## src/rtl/vm_pkg.sv

```systemverilog
// vm_pkg: shared definitions for the change dispenser
//   NUM_DENOM  number of coin/note denominations held in inventory
//   TIMEOUT    cycles allowed in EJECT without an ejector acknowledge
//   state_t    FSM state codes (5..7 are illegal and recover to IDLE)
//   denom()    value of a denomination index, in units of 10 sen
package vm_pkg;
    localparam int NUM_DENOM = 6;
    localparam logic [7:0] TIMEOUT = 8'd255;
    typedef enum logic [2:0] {
        IDLE   = 3'd0,
        SELECT = 3'd1,
        EJECT  = 3'd2,
        DONE   = 3'd3,
        FAULT  = 3'd4
    } state_t;
    function automatic logic [9:0] denom(input logic [2:0] i);
        return i == 3'd0 ? 10'd100 :
               i == 3'd1 ? 10'd50  :
               i == 3'd2 ? 10'd20  :
               i == 3'd3 ? 10'd10  :
               i == 3'd4 ? 10'd5   : 10'd1;
    endfunction
endpackage

```

## src/rtl/denom_picker.sv

```systemverilog
// denom_picker: combinational choice of the largest payable denomination in stock
//   rem    amount still to pay
//   inv    packed 8-bit inventory counters, index 0 in the low byte
//   found  some denomination fits rem and has stock
//   index  lowest such index (largest value)
module denom_picker
    import vm_pkg::*;
(
    input  logic [9:0]             rem,
    input  logic [NUM_DENOM*8-1:0] inv,
    output logic                   found,
    output logic [2:0]             index
);
    // scan from the smallest value upward so the largest fitting one wins
    always_comb begin
        found = 1'b0;
        index = 3'd0;
        for (int i = NUM_DENOM - 1; i >= 0; i--) begin
            if (denom(3'(i)) <= rem && inv[i*8 +: 8] != 8'd0) begin
                found = 1'b1;
                index = 3'(i);
            end
        end
    end
endmodule

```

## src/rtl/change_dispenser.sv

```systemverilog
// change_dispenser: greedy change payout FSM driving a one-unit ejector
//   clk, rst            clock; asynchronous active-low reset
//   start, amount       payout request and amount (units of 10 sen), taken in IDLE
//   maintenance         enables refill, clears FAULT
//   refill, refill_sel, refill_cnt   saturating inventory load strobe
//   eject_ack           ejector has released one unit
//   eject_req, eject_sel            ejector request and denomination index
//   busy, done, shortfall, remainder, fault, state   status outputs
module change_dispenser
    import vm_pkg::*;
(
    input  logic       clk,
    input  logic       rst,
    input  logic       start,
    input  logic [9:0] amount,
    input  logic       maintenance,
    input  logic       refill,
    input  logic [2:0] refill_sel,
    input  logic [7:0] refill_cnt,
    input  logic       eject_ack,
    output logic       eject_req,
    output logic [2:0] eject_sel,
    output logic       busy,
    output logic       done,
    output logic       shortfall,
    output logic [9:0] remainder,
    output logic       fault,
    output logic [2:0] state
);
    state_t                 st;
    logic [9:0]             rem;
    logic [7:0]             inv [NUM_DENOM];
    logic [7:0]             tmo;
    logic [NUM_DENOM*8-1:0] inv_vec;
    logic                   found;
    logic [2:0]             pick;
    logic                   sel_ok;
    logic [2:0]             sel_idx;
    logic [8:0]             sum;

    for (genvar g = 0; g < NUM_DENOM; g++) begin : g_pack
        assign inv_vec[g*8 +: 8] = inv[g];
    end

    assign state   = st;
    assign sel_ok  = refill_sel < 3'(NUM_DENOM);
    assign sel_idx = sel_ok ? refill_sel : 3'd0;
    assign sum     = {1'b0, inv[sel_idx]} + {1'b0, refill_cnt};

    denom_picker u_picker (
        .rem   (rem),
        .inv   (inv_vec),
        .found (found),
        .index (pick)
    );

    always_ff @(posedge clk or negedge rst) begin
        if (!rst) begin
            st        <= IDLE;
            rem       <= 10'd0;
            tmo       <= 8'd0;
            for (int i = 0; i < NUM_DENOM; i++) inv[i] <= 8'd0;
            eject_req <= 1'b0;
            eject_sel <= 3'd0;
            busy      <= 1'b0;
            done      <= 1'b0;
            shortfall <= 1'b0;
            remainder <= 10'd0;
            fault     <= 1'b0;
        end else begin
            done      <= 1'b0;
            shortfall <= 1'b0;
            case (st)
                IDLE: begin
                    if (start && !maintenance) begin
                        rem  <= amount;
                        st   <= SELECT;
                        busy <= 1'b1;
                    end else if (maintenance && refill && sel_ok) begin
                        inv[sel_idx] <= sum[8] ? 8'hff : sum[7:0];
                    end
                end
                SELECT: begin
                    if (found) begin
                        st        <= EJECT;
                        eject_req <= 1'b1;
                        eject_sel <= pick;
                        tmo       <= 8'd0;
                    end else begin
                        st        <= DONE;
                        done      <= 1'b1;
                        shortfall <= rem != 10'd0;
                        remainder <= rem;
                    end
                end
                EJECT: begin
                    // selection guarantees denom <= rem and inv > 0, so no underflow
                    if (eject_ack) begin
                        rem            <= rem - denom(eject_sel);
                        inv[eject_sel] <= inv[eject_sel] - 8'd1;
                        eject_req      <= 1'b0;
                        st             <= SELECT;
                    end else if (tmo == TIMEOUT - 8'd1) begin
                        eject_req <= 1'b0;
                        fault     <= 1'b1;
                        st        <= FAULT;
                    end else begin
                        tmo <= tmo + 8'd1;
                    end
                end
                DONE: begin
                    st   <= IDLE;
                    busy <= 1'b0;
                end
                FAULT: begin
                    if (maintenance) begin
                        st    <= IDLE;
                        fault <= 1'b0;
                        busy  <= 1'b0;
                    end
                end
                default: begin
                    st        <= IDLE;
                    busy      <= 1'b0;
                    eject_req <= 1'b0;
                    fault     <= 1'b0;
                end
            endcase
        end
    end
endmodule

```

## config.mk

```make
export PLATFORM = ihp-sg13g2
export DESIGN_NAME = change_dispenser
export DESIGN_NICKNAME = d
export VERILOG_FILES = /design/src/rtl/vm_pkg.sv /design/src/rtl/denom_picker.sv /design/src/rtl/change_dispenser.sv
export SDC_FILE = /design/constraint.sdc
export NUM_CORES = 1
export LEC_CHECK = 0
export ABC_AREA = 1
export BUFFER_PORTS_ARGS = -buffer_cell sg13g2_buf_2
export CORE_ASPECT_RATIO = 1.1
export CORE_UTILIZATION = 40
export CTS_CLUSTER_SIZE = 4
export DETAILED_ROUTE_END_ITERATION = 7
export GPL_TIMING_DRIVEN = 0
export REMOVE_ABC_BUFFERS = 1
export SYNTH_ARGS = -nofsm -noshare
export SYNTH_HDL_FRONTEND = slang
export SYNTH_SLANG_ARGS = --single-unit
```

## constraint.sdc

```tcl
create_clock -name clk -period 3.4 [get_ports clk]
set_clock_uncertainty 0.1 [all_clocks]
set_input_delay 0.17 -clock clk [delete_from_list [all_inputs] [get_ports clk]]
set_output_delay 0.17 -clock clk [all_outputs]
set_load 0.03 [all_outputs]
```

==> Implementation_results.wiki, run 1 <==
{| class="wikitable"
! Metric !! Value
|-
| Main combinational cell family by area after synthesis || simple AND/OR/NAND/NOR gates
|-
| Metal2 Routed Length || 12.3 mm
|-
| Initial antenna violation count || 0
|-
| Number of filler instances in the final layout || 1564
|-
| Layout Cells excl Fill || 882
|-
| Number of max-fanout violations in the final report || 1
|-
| Antenna cell count || 0
|-
| Number of buffer and inverter stages on the critical path || 10
|-
| Minimum clock period || 2840 ps
|-
| Clock latency at the later pin of the worst-skew pair || 300 ps
|-
| Failing checks || max-fanout violations
|-
| Floorplan Core Area || 0.0256 sq mm
|-
| Class of the tightest hold or removal check || in2reg
|-
| DRT Wirelength || 24.9 mm
|-
| Area growth from synthesis to layout || 14.0%
|-
| Final Slew Violations || 0
|-
| Syn Inst Count || 772
|-
| Via density || 6.51
|-
| Share of total power consumed by net switching || 35.6%
|-
| Xor-xnor portion of the synthesized cell area || 3.17%
|-
| Starting DRC count in detailed routing || 329
|-
| CTS sink cnt || 87
|-
| First-pass DRT Iterations || 5
|-
| Delay of the slowest critical-path stage || 250 ps
|-
| Remaining global-route overflow || 0
|-
| Effective utilization at floorplan || 41.1%
|-
| Post-CTS setup buffer count || 0
|-
| Synthesized-area fraction occupied by ao, oa, aoi and oai cells || 23.5%
|-
| Count of standard-cell rows || 44
|-
| Metal3 global-route usage || 14.0%
|-
| Warning count from the yosys run || 1
|-
| Routed vias || 5739
|-
| Top cell type's share of synthesized area || 40.5%
|-
| Maximum number of buffers from clock root to sink || 2
|-
| Number of remaining DRC errors || 0
|-
| RSZ-0062 raised after global routing || no
|-
| Largest voltage drop on the vdd net || 7760 uV
|-
| Cell with the most instances on the worst path || buf_1
|-
| GRT Resource Usage Total || 8.74%
|-
| Critical path type || reg2reg
|-
| Tcrit/Tclk final || 83.4%
|-
| Cell variety after synth || 35
|-
| Mux contribution to synthesized area || 0%
|-
| Most congested layer reported by global routing || Metal2
|-
| Startpoint type of the worst setup path || flop
|-
| Sum of negative setup slack || 0 ps
|-
| TritonCTS clock tree || done
|-
| Start point of the worst min-delay path || amount[4]
|-
| Upper clock frequency limit || 0.353 GHz
|-
| Synthesized-area fraction occupied by and/or/nand/nor cells || 26.0%
|-
| Max FO, Critical Path || 8
|-
| Slack of the critical path || 564 ps
|-
| Root Driver || buf_8
|-
| Proportion of power drawn by flip-flops and latches || 44.1%
|-
| Average size of a mapped cell || 13.6 sq um
|-
| Part of the Yosys area used for sequential elements || 40.5%
|-
| Share of total power in the clock network || 20.9%
|-
| Worst hold margin || 19.7 ps
|-
| Power Dens Cells || 418 mW/mm^2
|-
| Internal cell power || 3.23 mW
|-
| Crit-path cells || inv_1 > nor3_1 > buf_1 > buf_1 > buf_1 > inv_1 > buf_1 > buf_1 > nor2_1 > buf_1 > or2_1 > nand2_1 > buf_1 > inv_1 > nor2_1 > a21oi_2
|-
| Wire length per cell after detailed routing || 28.2 microns
|-
| Amount of wire on Metal4 after detailed routing || 1.23 mm
|-
| Number of routed nets with antenna violations || 0
|-
| Placed insts || 850
|-
| Height of the die || 205 microns
|-
| Endpoint required time on the critical path || 3470 ps
|-
| Routed Metal3 length || 11.4 mm
|-
| Worst R2R Start || state[1]
|-
| Net switching power || 1.78 mW
|-
| Comb pwr share || 35.1%
|-
| Pre-CTS WS || 577 ps
|-
| List of most frequent post-synthesis cells || nand2_1 (120), dfrbpq_1 (87), a21oi_1 (81)
|-
| Number of failing setup endpoints in the final timing report || 0
|-
| Share of post-route cells with drive strength above 1 || 17.9%
|-
| Dominant synthesized flop cell || dfrbpq_1
|-
| Number of global-route vias before repair || 5684
|-
| Post-cts resize count || 0
|-
| Final #Nets || 902
|-
| Hold Violations, Final || 0
|-
| Area of the multi-input gates || 0.00555 sq mm
|-
| # H-tree levels || 4
|-
| Global routing usage on Metal4 || 0.323%
|-
| Utilization after layout || 46.8%
|-
| Max transition margin || 83.9%
|-
| Port-buffer cells || 47
|-
| Sum of net half-perimeters after detailed placement || 19.6 mm
|-
| Outcome || finished with violations
|-
| Post-synthesis cell type with the largest combined area || dfrbpq_1
|-
| Crit path launch || state[1]
|-
| Cell family with most CP delay || buffers and inverters
|-
| Critical path endpoint category || flop
|-
| Leakage Power || 912 nW
|-
| Endpoint arrival time on the critical path || 2910 ps
|-
| CTS Buf Count || 17
|-
| Wire length of the first global-routing pass || 38.9 mm
|-
| Inserted tap cell count || 0
|-
| Fraction of Metal2 tracks used by global routing || 21.5%
|-
| Reg clk slew, reported paths || 30 ps
|-
| Area contributors post-synth || dfrbpq_1 (40%), nand2_1 (8.3%), a21oi_1 (7.0%)
|-
| Total standard cell area after synthesis || 0.0105 sq mm
|-
| Largest net degree at the start of global routing || 17
|-
| Most frequent cell after synthesis || nand2_1
|-
| Transition at the pin with the smallest max-transition slack || 404 ps
|-
| Number of max-capacitance violations reported || 0
|-
| Die X-Extent || 190 microns
|-
| Sequential Area || 0.00426 sq mm
|-
| Gpl congestion || 0.493
|-
| Total Die Area || 0.0389 sq mm
|-
| Flop and latch count out of synthesis || 87
|-
| IO Count || 48
|-
| CP max-delay cell || buf_1
|}
-- worst paths after layout --
kind                                 to  slack (ps)  depth (start not counted)
max                             inv[46]         560                         16
min                              rem[4]          20                          3
max reg2reg                     inv[46]         560                         16
min reg2reg                remainder[8]         190                          2
max in group asynchronous        rem[7]        2380                          4
min in group asynchronous        tmo[1]         220                          2
-- sequential cells by signal (all words and copies together) (netlist names) --
| name | count |
|---|---|
| busy | 1 |
| inv | 48 |
| eject_req | 1 |
| done | 1 |
| fault | 1 |
| tmo | 8 |
| shortfall | 1 |
| eject_sel | 3 |
| remainder | 10 |
| rem | 10 |
| state | 3 |
-- metrics by stage --
| stage | area [sq um] | power [mW] |
|---|---|---|
| final | 12000 | 5.01 |
| after floorplan | 10300 | 3.34 |
| after detailed placement | 11100 | 3.94 |
| after global routing | 12000 | 5.31 |
| after global placement | 10700 | 3.88 |
| after CTS | 12000 | 5.01 |
-- metal layers --
layer   vias up  part of all wire [%]
Metal5        -                 0.016
Metal3      186                    46
Metal1     2898                     -
Metal2     2652                    49
Metal4        3                   4.9
-- cells by family (layout without fill, tap and decap cells) --
kind of cell / after synthesis / count (layout)
and+or+nand+nor: 322 / 322
AOI/OAI and AO/OA: 235 / 235
buffers and inverters: 105 / 215
DFF: 87 / 87
xor gates and xnor gates: 23 / 23
-- power by group through the flow --
| stage | Clock, mW | Sequential (mW) | Combinational (mW) |
|---|---|---|---|
| 2_1_floorplan | 0 | 2.14 | 1.21 |
| 3_3_place_gp | 0 | 2.22 | 1.67 |
| 3_5_place_dp | 0 | 2.22 | 1.73 |
| 4_1_cts | 1.06 | 2.21 | 1.74 |
| 5_1_grt | 1.10 | 2.25 | 1.96 |
| 6_report | 1.05 | 2.21 | 1.76 |
-- placed cells by master, fill, tap and decap left out, drive strengths merged --
cell type	Yosys	final
nand2	142	142
a21oi	124	124
buf	22	117
inv	83	92
dfrbpq	87	87
nor2	87	87
o21ai	62	62
a22oi	40	40
nand3	31	31
xnor2	18	18
nor3	17	17
or2	8	8
nor4	8	8
nor2b	8	8
a21o	7	7
nand2b	7	7
dlygate4sd3	0	6
xor2	5	5
and3	5	5
nand4	4	4
a221oi	2	2
nand3b	2	2
or4	1	1
and4	1	1
and2	1	1
-- worst reg2reg max path, stage delays in order (launching register included) --
cell,delay (ps)
dfrbpq_1,210
inv_1,90
nor3_1,80
buf_1,180
buf_1,220
buf_1,250
inv_1,100
buf_1,210
buf_1,220
nor2_1,130
buf_1,200
or2_1,120
nand2_1,90
buf_1,190
inv_1,180
nor2_1,80
a21oi_2,60
-- cell type report --
cell class | count | area share [%]
Clock inverter | 9 | 0.408
Multi-Input combinational cell | 580 | 46.2
Sequential cell | 87 | 35.5
Timing Repair Buffer | 106 | 7.58
Inverter | 83 | 4.01
Clock buffer | 17 | 6.25
-- timing repair --
| item | in CTS | in global routing |
|---|---|---|
| hold endpoints to repair | 5 | 0 |
| setup endpoints to repair | 0 | 0 |
| hold buffers | 6 | 0 |
Note: power is estimated with default switching activity, not from simulation.
==> inputs of run 2 (changes only) <==
==> constraint.sdc (replaced) <==
create_clock -name clk -period 2.7 [get_ports clk]
set_clock_uncertainty 0.1 [all_clocks]
set_input_delay 0.135 -clock clk [delete_from_list [all_inputs] [get_ports clk]]
set_output_delay 0.135 -clock clk [all_outputs]
set_load 0.03 [all_outputs]
==> Implementation_results.wiki, run 2 (synthesis gave the netlist of run 1 again) <==
{| class="wikitable"
! Metric !! Value
|-
| Hold Violations, Final || 0 (unchanged)
|-
| Inserted tap cell count || 0 (unchanged)
|-
| Depth of the worst register-to-register path || 13 (-3)
|-
| Failing checks || max-fanout violations
|-
| Metal2 Routed Length || 12.5 mm (+2.0%)
|-
| Wire length of the first global-routing pass || 39.0 mm (about the same)
|-
| Via density || 6.49 (-0.24%)
|-
| Placed insts || 850 (unchanged)
|-
| Reg clk slew, reported paths || 30 ps (about the same)
|-
| Routed vias || 5777 (+0.66%)
|-
| Minimum clock period || 2510 ps
|-
| Die X-Extent || 190 microns (unchanged)
|-
| Top library cells by usage in the layout, fill and taps aside || nand2_1 (120), dfrbpq_1 (87), a21oi_1 (81), inv_1 (79), nor2_1 (76)
|-
| Remaining global-route overflow || 0 (unchanged)
|-
| Endpoint required time on the critical path || 2770 ps (-700 ps)
|-
| Number of global-route vias before repair || 5697 (+0.23%)
|-
| Number of failing setup endpoints in the final timing report || 0 (unchanged)
|-
| Tcrit/Tclk final || 93.0%
|-
| Gpl congestion || 0.493 (unchanged)
|-
| Sum of net half-perimeters after detailed placement || 19.6 mm (unchanged)
|-
| Number of stages on the worst hold path || 4 (+1)
|-
| Power Dens Cells || 526 mW/mm^2 (+26%)
|-
| Max transition margin || 84.6% (+0.71 points)
|-
| Register with the most flip-flops || inv
|-
| Crit path launch || refill_sel[0]
|-
| Port-buffer cells || 47 (unchanged)
|-
| Floorplan Core Area || 0.0256 sq mm (unchanged)
|-
| # H-tree levels || 4 (unchanged)
|-
| CTS sink cnt || 87 (unchanged)
|-
| GRT Resource Usage Total || 8.74% (about the same)
|-
| Critical path type || in2reg
|-
| Largest voltage drop on the vdd net || 9790 uV (+26%)
|-
| Largest regs || inv (48), rem (10), remainder (10)
|-
| Root Driver || buf_8
|-
| Leakage Power || 906 nW (-0.60%)
|-
| Antenna cell count || 0 (unchanged)
|-
| Wire length per cell after detailed routing || 28.2 microns (-0.24%)
|-
| Area growth from synthesis to layout || 15.3%
|-
| Start point of the worst min-delay path || amount[6]
|-
| Share of post-route cells with drive strength above 1 || 19.0% (+1.1 points)
|-
| Startpoint type of the worst setup path || input port
|-
| Outcome || finished with violations
|-
| Max reg flops || 48 (unchanged)
|-
| RSZ-0062 raised after global routing || no
|-
| CTS Buf Count || 17 (unchanged)
|-
| Worst R2R End || inv[13]
|-
| Clock latency at the later pin of the worst-skew pair || 300 ps (about the same)
|-
| Largest net degree at the start of global routing || 17 (unchanged)
|-
| Final Slew Violations || 0 (unchanged)
|-
| Total Die Area || 0.0389 sq mm (unchanged)
|-
| Layout Cells excl Fill || 890 (+0.91%)
|-
| Flop-to-flop setup slack || 250 ps (-310 ps)
|-
| First-pass DRT Iterations || 5 (unchanged)
|-
| Effective utilization at floorplan || 41.1% (unchanged)
|-
| Worst hold margin || 29.3 ps (+9.64 ps)
|-
| Worst R2R Start || eject_sel[2]
|-
| Upper clock frequency limit || 0.398 GHz
|-
| DRT Wirelength || 25.1 mm (+0.66%)
|-
| Leading cell type in the layout, fill and taps excluded || nand2_1
|-
| IO Count || 48 (unchanged)
|-
| Number of max-capacitance violations reported || 0 (unchanged)
|-
| Height of the die || 205 microns (unchanged)
|-
| TritonCTS clock tree || done
|-
| Count of standard-cell rows || 44 (unchanged)
|-
| Final #Nets || 910 (+0.89%)
|-
| Max FO, Critical Path || 8 (unchanged)
|-
| Number of remaining DRC errors || 0 (unchanged)
|-
| Transition at the pin with the smallest max-transition slack || 386 ps (-17.8 ps)
|-
| Number of routed nets with antenna violations || 0 (unchanged)
|-
| Critical path endpoint category || flop
|-
| Starting DRC count in detailed routing || 348 (+5.8%)
|-
| Maximum number of buffers from clock root to sink || 2 (unchanged)
|-
| Class of the tightest hold or removal check || in2reg
|-
| Amount of wire on Metal4 after detailed routing || 1.13 mm (-7.6%)
|-
| Hold-critical path endpoint || rem[6]
|-
| Initial antenna violation count || 0 (unchanged)
|-
| Routed Metal3 length || 11.4 mm (about the same)
|-
| Endpoint arrival time on the critical path || 2580 ps (-330 ps)
|-
| Number of max-fanout violations in the final report || 1 (unchanged)
|}
[run 2: cell count changes in the layout (fill, tap and decap cells not counted), sizes merged]
cell / change
dlygate4sd3: +5
buf: +3
[run 2: power breakdown]
part,total [mW],internal (mW),switching (mW)
Clock,1.32,0.896,0.419
Sequential,2.78,2.43,0.349
Combinational,2.29,0.784,1.50
Total,6.38,4.11,2.27
[run 2: through the flow]
stage / util, % / worst slack, ps / area, sq um / TNS (ps) / power, mW
2_1_floorplan: - / -349 / 10300 / -15180 / 4.21
3_3_place_gp: 41.8 / -1910 / 10700 / -96020 / 4.89
3_5_place_dp: 43.3 / -123 / 11100 / -3140 / 4.96
4_1_cts: 47.1 / 48.8 / 12100 / 0 / 6.32
5_1_grt: 47.4 / 13.0 / 12100 / 0 / 6.76
6_report: 47.4 / 189 / 12100 / 0 / 6.38
[run 2: area by class of cell]
cell class	count	area (sq um)
fillers	1562	13500
multi-input cells	580	5550
flip-flops and latches	87	4260
repair buffers	114	1040
clock buffers	17	749
inverters	83	486
clock inverters	9	49.0
[run 2: routing by layer]
layer / track usage (%) / vias to the layer above / share of wire [%]
Metal5: 0 / - / 0
Metal1: - / 2915 / -
Metal2: 21.5 / 2700 / 50
Metal3: 14.0 / 162 / 46
Metal4: 0.323 / 0 / 4.5
[run 2: how the worst max path moves through the flow]
stage	to	slack, ps	cells past startpoint
2_1_floorplan	inv[0]	-350	9
3_3_place_gp	inv[22]	-1910	8
3_5_place_dp	inv[26]	-120	16
4_1_cts	inv[27]	50	16
5_1_grt	inv[27]	10	16
6_report	inv[32]	190	20
[run 2: critical path, stage by stage]
cell and delay, ps:
buf_2 150, nand2_2 120, buf_1 190, inv_4 40
buf_1 170, buf_1 200, buf_1 200, a21oi_1 100
o21ai_1 50, a21oi_1 130, o21ai_1 170, nor2b_1 200
nand2_2 80, nand2_2 40, nand2_2 50, nand3_1 50
nand2_2 180, nand2_2 150, nand2_1 100, a21oi_2 70
[run 2: timing repair]
action	in CTS	in global routing
hold endpoints to repair	9	1
gates resized for setup	3	6
setup endpoints to repair	16	36
hold buffers	10	1
pin swaps	0	2
setup buffers	0	3
==> inputs of run 3 (changes only) <==
==> constraint.sdc (replaced) <==
create_clock -name clk -period 2.28 [get_ports clk]
set_clock_uncertainty 0.1 [all_clocks]
set_input_delay 0.114 -clock clk [delete_from_list [all_inputs] [get_ports clk]]
set_output_delay 0.114 -clock clk [all_outputs]
set_load 0.03 [all_outputs]
==> Implementation_results.wiki, run 3 (synthesis gave the netlist of run 1 again) <==
{| class="wikitable"
! Metric !! Value
|-
| Share of total power in the clock network || 20.1% (-0.5 points)
|-
| Effective utilization at floorplan || 41.1% (unchanged)
|-
| Net switching power || 2.71 mW (+19%)
|-
| Gpl congestion || 0.493 (unchanged)
|-
| Number of stages on the worst hold path || 4 (unchanged)
|-
| Failing checks || max-fanout violations
|-
| Power Dens Cells || 623 mW/mm^2 (+18%)
|-
| Outcome || finished with violations
|-
| Internal cell power || 5.01 mW (+22%)
|-
| Count of standard-cell rows || 44 (unchanged)
|-
| CTS Buf Count || 17 (unchanged)
|-
| Hold-critical path endpoint || inv[8]
|-
| Endpoint arrival time on the critical path || 2160 ps (-420 ps)
|-
| Depth of the worst register-to-register path || 15 (+2)
|-
| First-pass DRT Iterations || 5 (unchanged)
|-
| CTS sink cnt || 87 (unchanged)
|-
| Remaining global-route overflow || 0 (unchanged)
|-
| # H-tree levels || 4 (unchanged)
|-
| Critical path type || reg2reg
|-
| Proportion of power drawn by flip-flops and latches || 42.7% (-0.9 points)
|-
| Endpoint required time on the critical path || 2360 ps (-410 ps)
|-
| Via density || 6.43 (-0.94%)
|-
| Max reg flops || 48 (unchanged)
|-
| Largest voltage drop on the vdd net || 11700 uV (+19%)
|-
| Worst R2R Start || rem[9]
|-
| Total Die Area || 0.0389 sq mm (unchanged)
|-
| Reg clk slew, reported paths || 30 ps (about the same)
|-
| Upper clock frequency limit || 0.482 GHz
|-
| Max FO, Critical Path || 7 (-1)
|-
| Antenna cell count || 0 (unchanged)
|-
| Worst R2R End || eject_req
|-
| Flop-to-flop setup slack || 200 ps (-50 ps)
|-
| Number of routed nets with antenna violations || 0 (unchanged)
|-
| Number of max-fanout violations in the final report || 1 (unchanged)
|-
| Final Slew Violations || 0 (unchanged)
|-
| Leading cell type in the layout, fill and taps excluded || nand2_1
|-
| Startpoint type of the worst setup path || flop
|-
| Initial antenna violation count || 0 (unchanged)
|-
| RSZ-0062 raised after global routing || no
|-
| GRT Resource Usage Total || 8.80% (+0.058 points)
|-
| DRT Wirelength || 25.1 mm (+0.14%)
|-
| Number of filler instances in the final layout || 1543 (-1.2%)
|-
| Tcrit/Tclk final || 91.0%
|-
| Port-buffer cells || 47 (unchanged)
|-
| Share of post-route cells with drive strength above 1 || 21.7% (+2.7 points)
|-
| Starting DRC count in detailed routing || 354 (+1.7%)
|-
| Critical path endpoint category || flop
|-
| Maximum number of buffers from clock root to sink || 2 (unchanged)
|-
| Top library cells by usage in the layout, fill and taps aside || nand2_1 (117), dfrbpq_1 (86), a21oi_1 (81), inv_1 (78), nor2_1 (75)
|-
| Number of global-route vias before repair || 5709 (+0.21%)
|-
| Transition at the pin with the smallest max-transition slack || 357 ps (-29.1 ps)
|-
| Largest net degree at the start of global routing || 17 (unchanged)
|-
| Sum of negative setup slack || 0 ps (unchanged)
|-
| Largest regs || inv (48), rem (10), remainder (10)
|-
| Leakage Power || 897 nW (-1.0%)
|-
| Number of max-capacitance violations reported || 0 (unchanged)
|-
| Sum of net half-perimeters after detailed placement || 19.6 mm (unchanged)
|-
| Layout Cells excl Fill || 903 (+1.5%)
|-
| Final #Nets || 923 (+1.4%)
|-
| Register with the most flip-flops || inv
|-
| Height of the die || 205 microns (unchanged)
|-
| Minimum clock period || 2080 ps
|-
| Final Total Pwr || 7.73 mW (+21%)
|-
| TritonCTS clock tree || done
|-
| Inserted tap cell count || 0 (unchanged)
|-
| Number of remaining DRC errors || 0 (unchanged)
|-
| Wire length of the first global-routing pass || 39.2 mm (+0.66%)
|-
| Area growth from synthesis to layout || 17.8%
|-
| Die X-Extent || 190 microns (unchanged)
|-
| Routed vias || 5806 (+0.50%)
|-
| Clock latency at the later pin of the worst-skew pair || 300 ps (about the same)
|-
| Wire length per cell after detailed routing || 27.8 microns (-1.3%)
|-
| Max transition margin || 85.7% (+1.2 points)
|-
| IO Count || 48 (unchanged)
|-
| Share of total power consumed by net switching || 35.1% (-0.47 points)
|-
| Comb pwr share || 37.2% (+1.4 points)
|-
| Floorplan Core Area || 0.0256 sq mm (unchanged)
|-
| Root Driver || buf_8
|-
| Class of the tightest hold or removal check || in2reg
|-
| Start point of the worst min-delay path || refill_sel[0]
|-
| Number of failing setup endpoints in the final timing report || 0 (unchanged)
|-
| Placed insts || 850 (unchanged)
|-
| Hold Violations, Final || 0 (unchanged)
|}
-- run 3: cell count changes in the layout (fill, tap and decap cells not counted), sizes merged --
| cell | change |
|---|---|
| dlygate4sd3 | +3 |
| buf | +10 |
-- run 3: area by class of cell --
type / instances / area (sq um) / share of cell area, %
multi-input cells: 580 / 5560 / 44.9
flip-flops and latches: 87 / 4260 / 34.4
repair buffers: 127 / 1280 / 10.3
clock buffers: 17 / 749 / 6.05
inverters: 83 / 488 / 3.94
clock inverters: 9 / 49.0 / 0.395
-- run 3: worst max path at each step --
stage	from	to	slack [ps]	cells after the start
2_1_floorplan	state[1]	inv[0]	-770	9
3_3_place_gp	state[1]	inv[22]	-2330	8
3_5_place_dp	state[1]	inv[26]	-540	16
4_1_cts	eject_sel[2]	inv[15]	8	16
5_1_grt	rem[9]	eject_req	0.7	15
6_report	rem[9]	eject_req	200	15
-- run 3: metrics by stage --
step / utilization (%) / cell area [sq um] / hold WS [ps] / setup WS [ps]
2_1_floorplan: - / 10300 / 111 / -769
3_3_place_gp: 41.8 / 10700 / 177 / -2330
3_5_place_dp: 43.3 / 11100 / 180 / -543
4_1_cts: 47.9 / 12300 / 2.34 / 7.90
5_1_grt: 48.4 / 12400 / 95.8 / 0.746
6_report: 48.4 / 12400 / 88.1 / 204
-- run 3: per-layer routing --
layer   track usage [%]  routed length, microns
Metal5                0                      14
Metal4            0.254                    1220
Metal3             14.0                   11300
Metal2             21.8                   12600
-- run 3: power by group through the flow --
stage | Sequential, mW | Clock [mW] | Combinational [mW]
5_1_grt | 3.35 | 1.64 | 3.19
6_report | 3.30 | 1.56 | 2.87
4_1_cts | 3.29 | 1.58 | 2.78
3_5_place_dp | 3.30 | 0 | 2.57
3_3_place_gp | 3.31 | 0 | 2.48
2_1_floorplan | 3.18 | 0 | 1.80
-- run 3: what timing repair did --
item / in CTS / in global routing
hold buffers: 13 / 1
hold endpoints to repair: 14 / 1
setup buffers: 7 / 7
endpoints found under the setup margin: 48 / 49
resized for setup: 23 / 17
pin swaps: 6 / 3
-- run 3: worst max-delay path, stage by stage (launching register included) --
cell and delay [ps]:
dfrbpq_1 210, nor4_2 190, nand3_1 160, nor3_1 240, a21oi_1 100, nor2_1 150, nand2_1 100, inv_1 60
a21oi_2 40, nand2_2 80, inv_2 80, nand2_2 60, inv_1 80, nor3_1 110, nand2_1 70, a21o_1 110
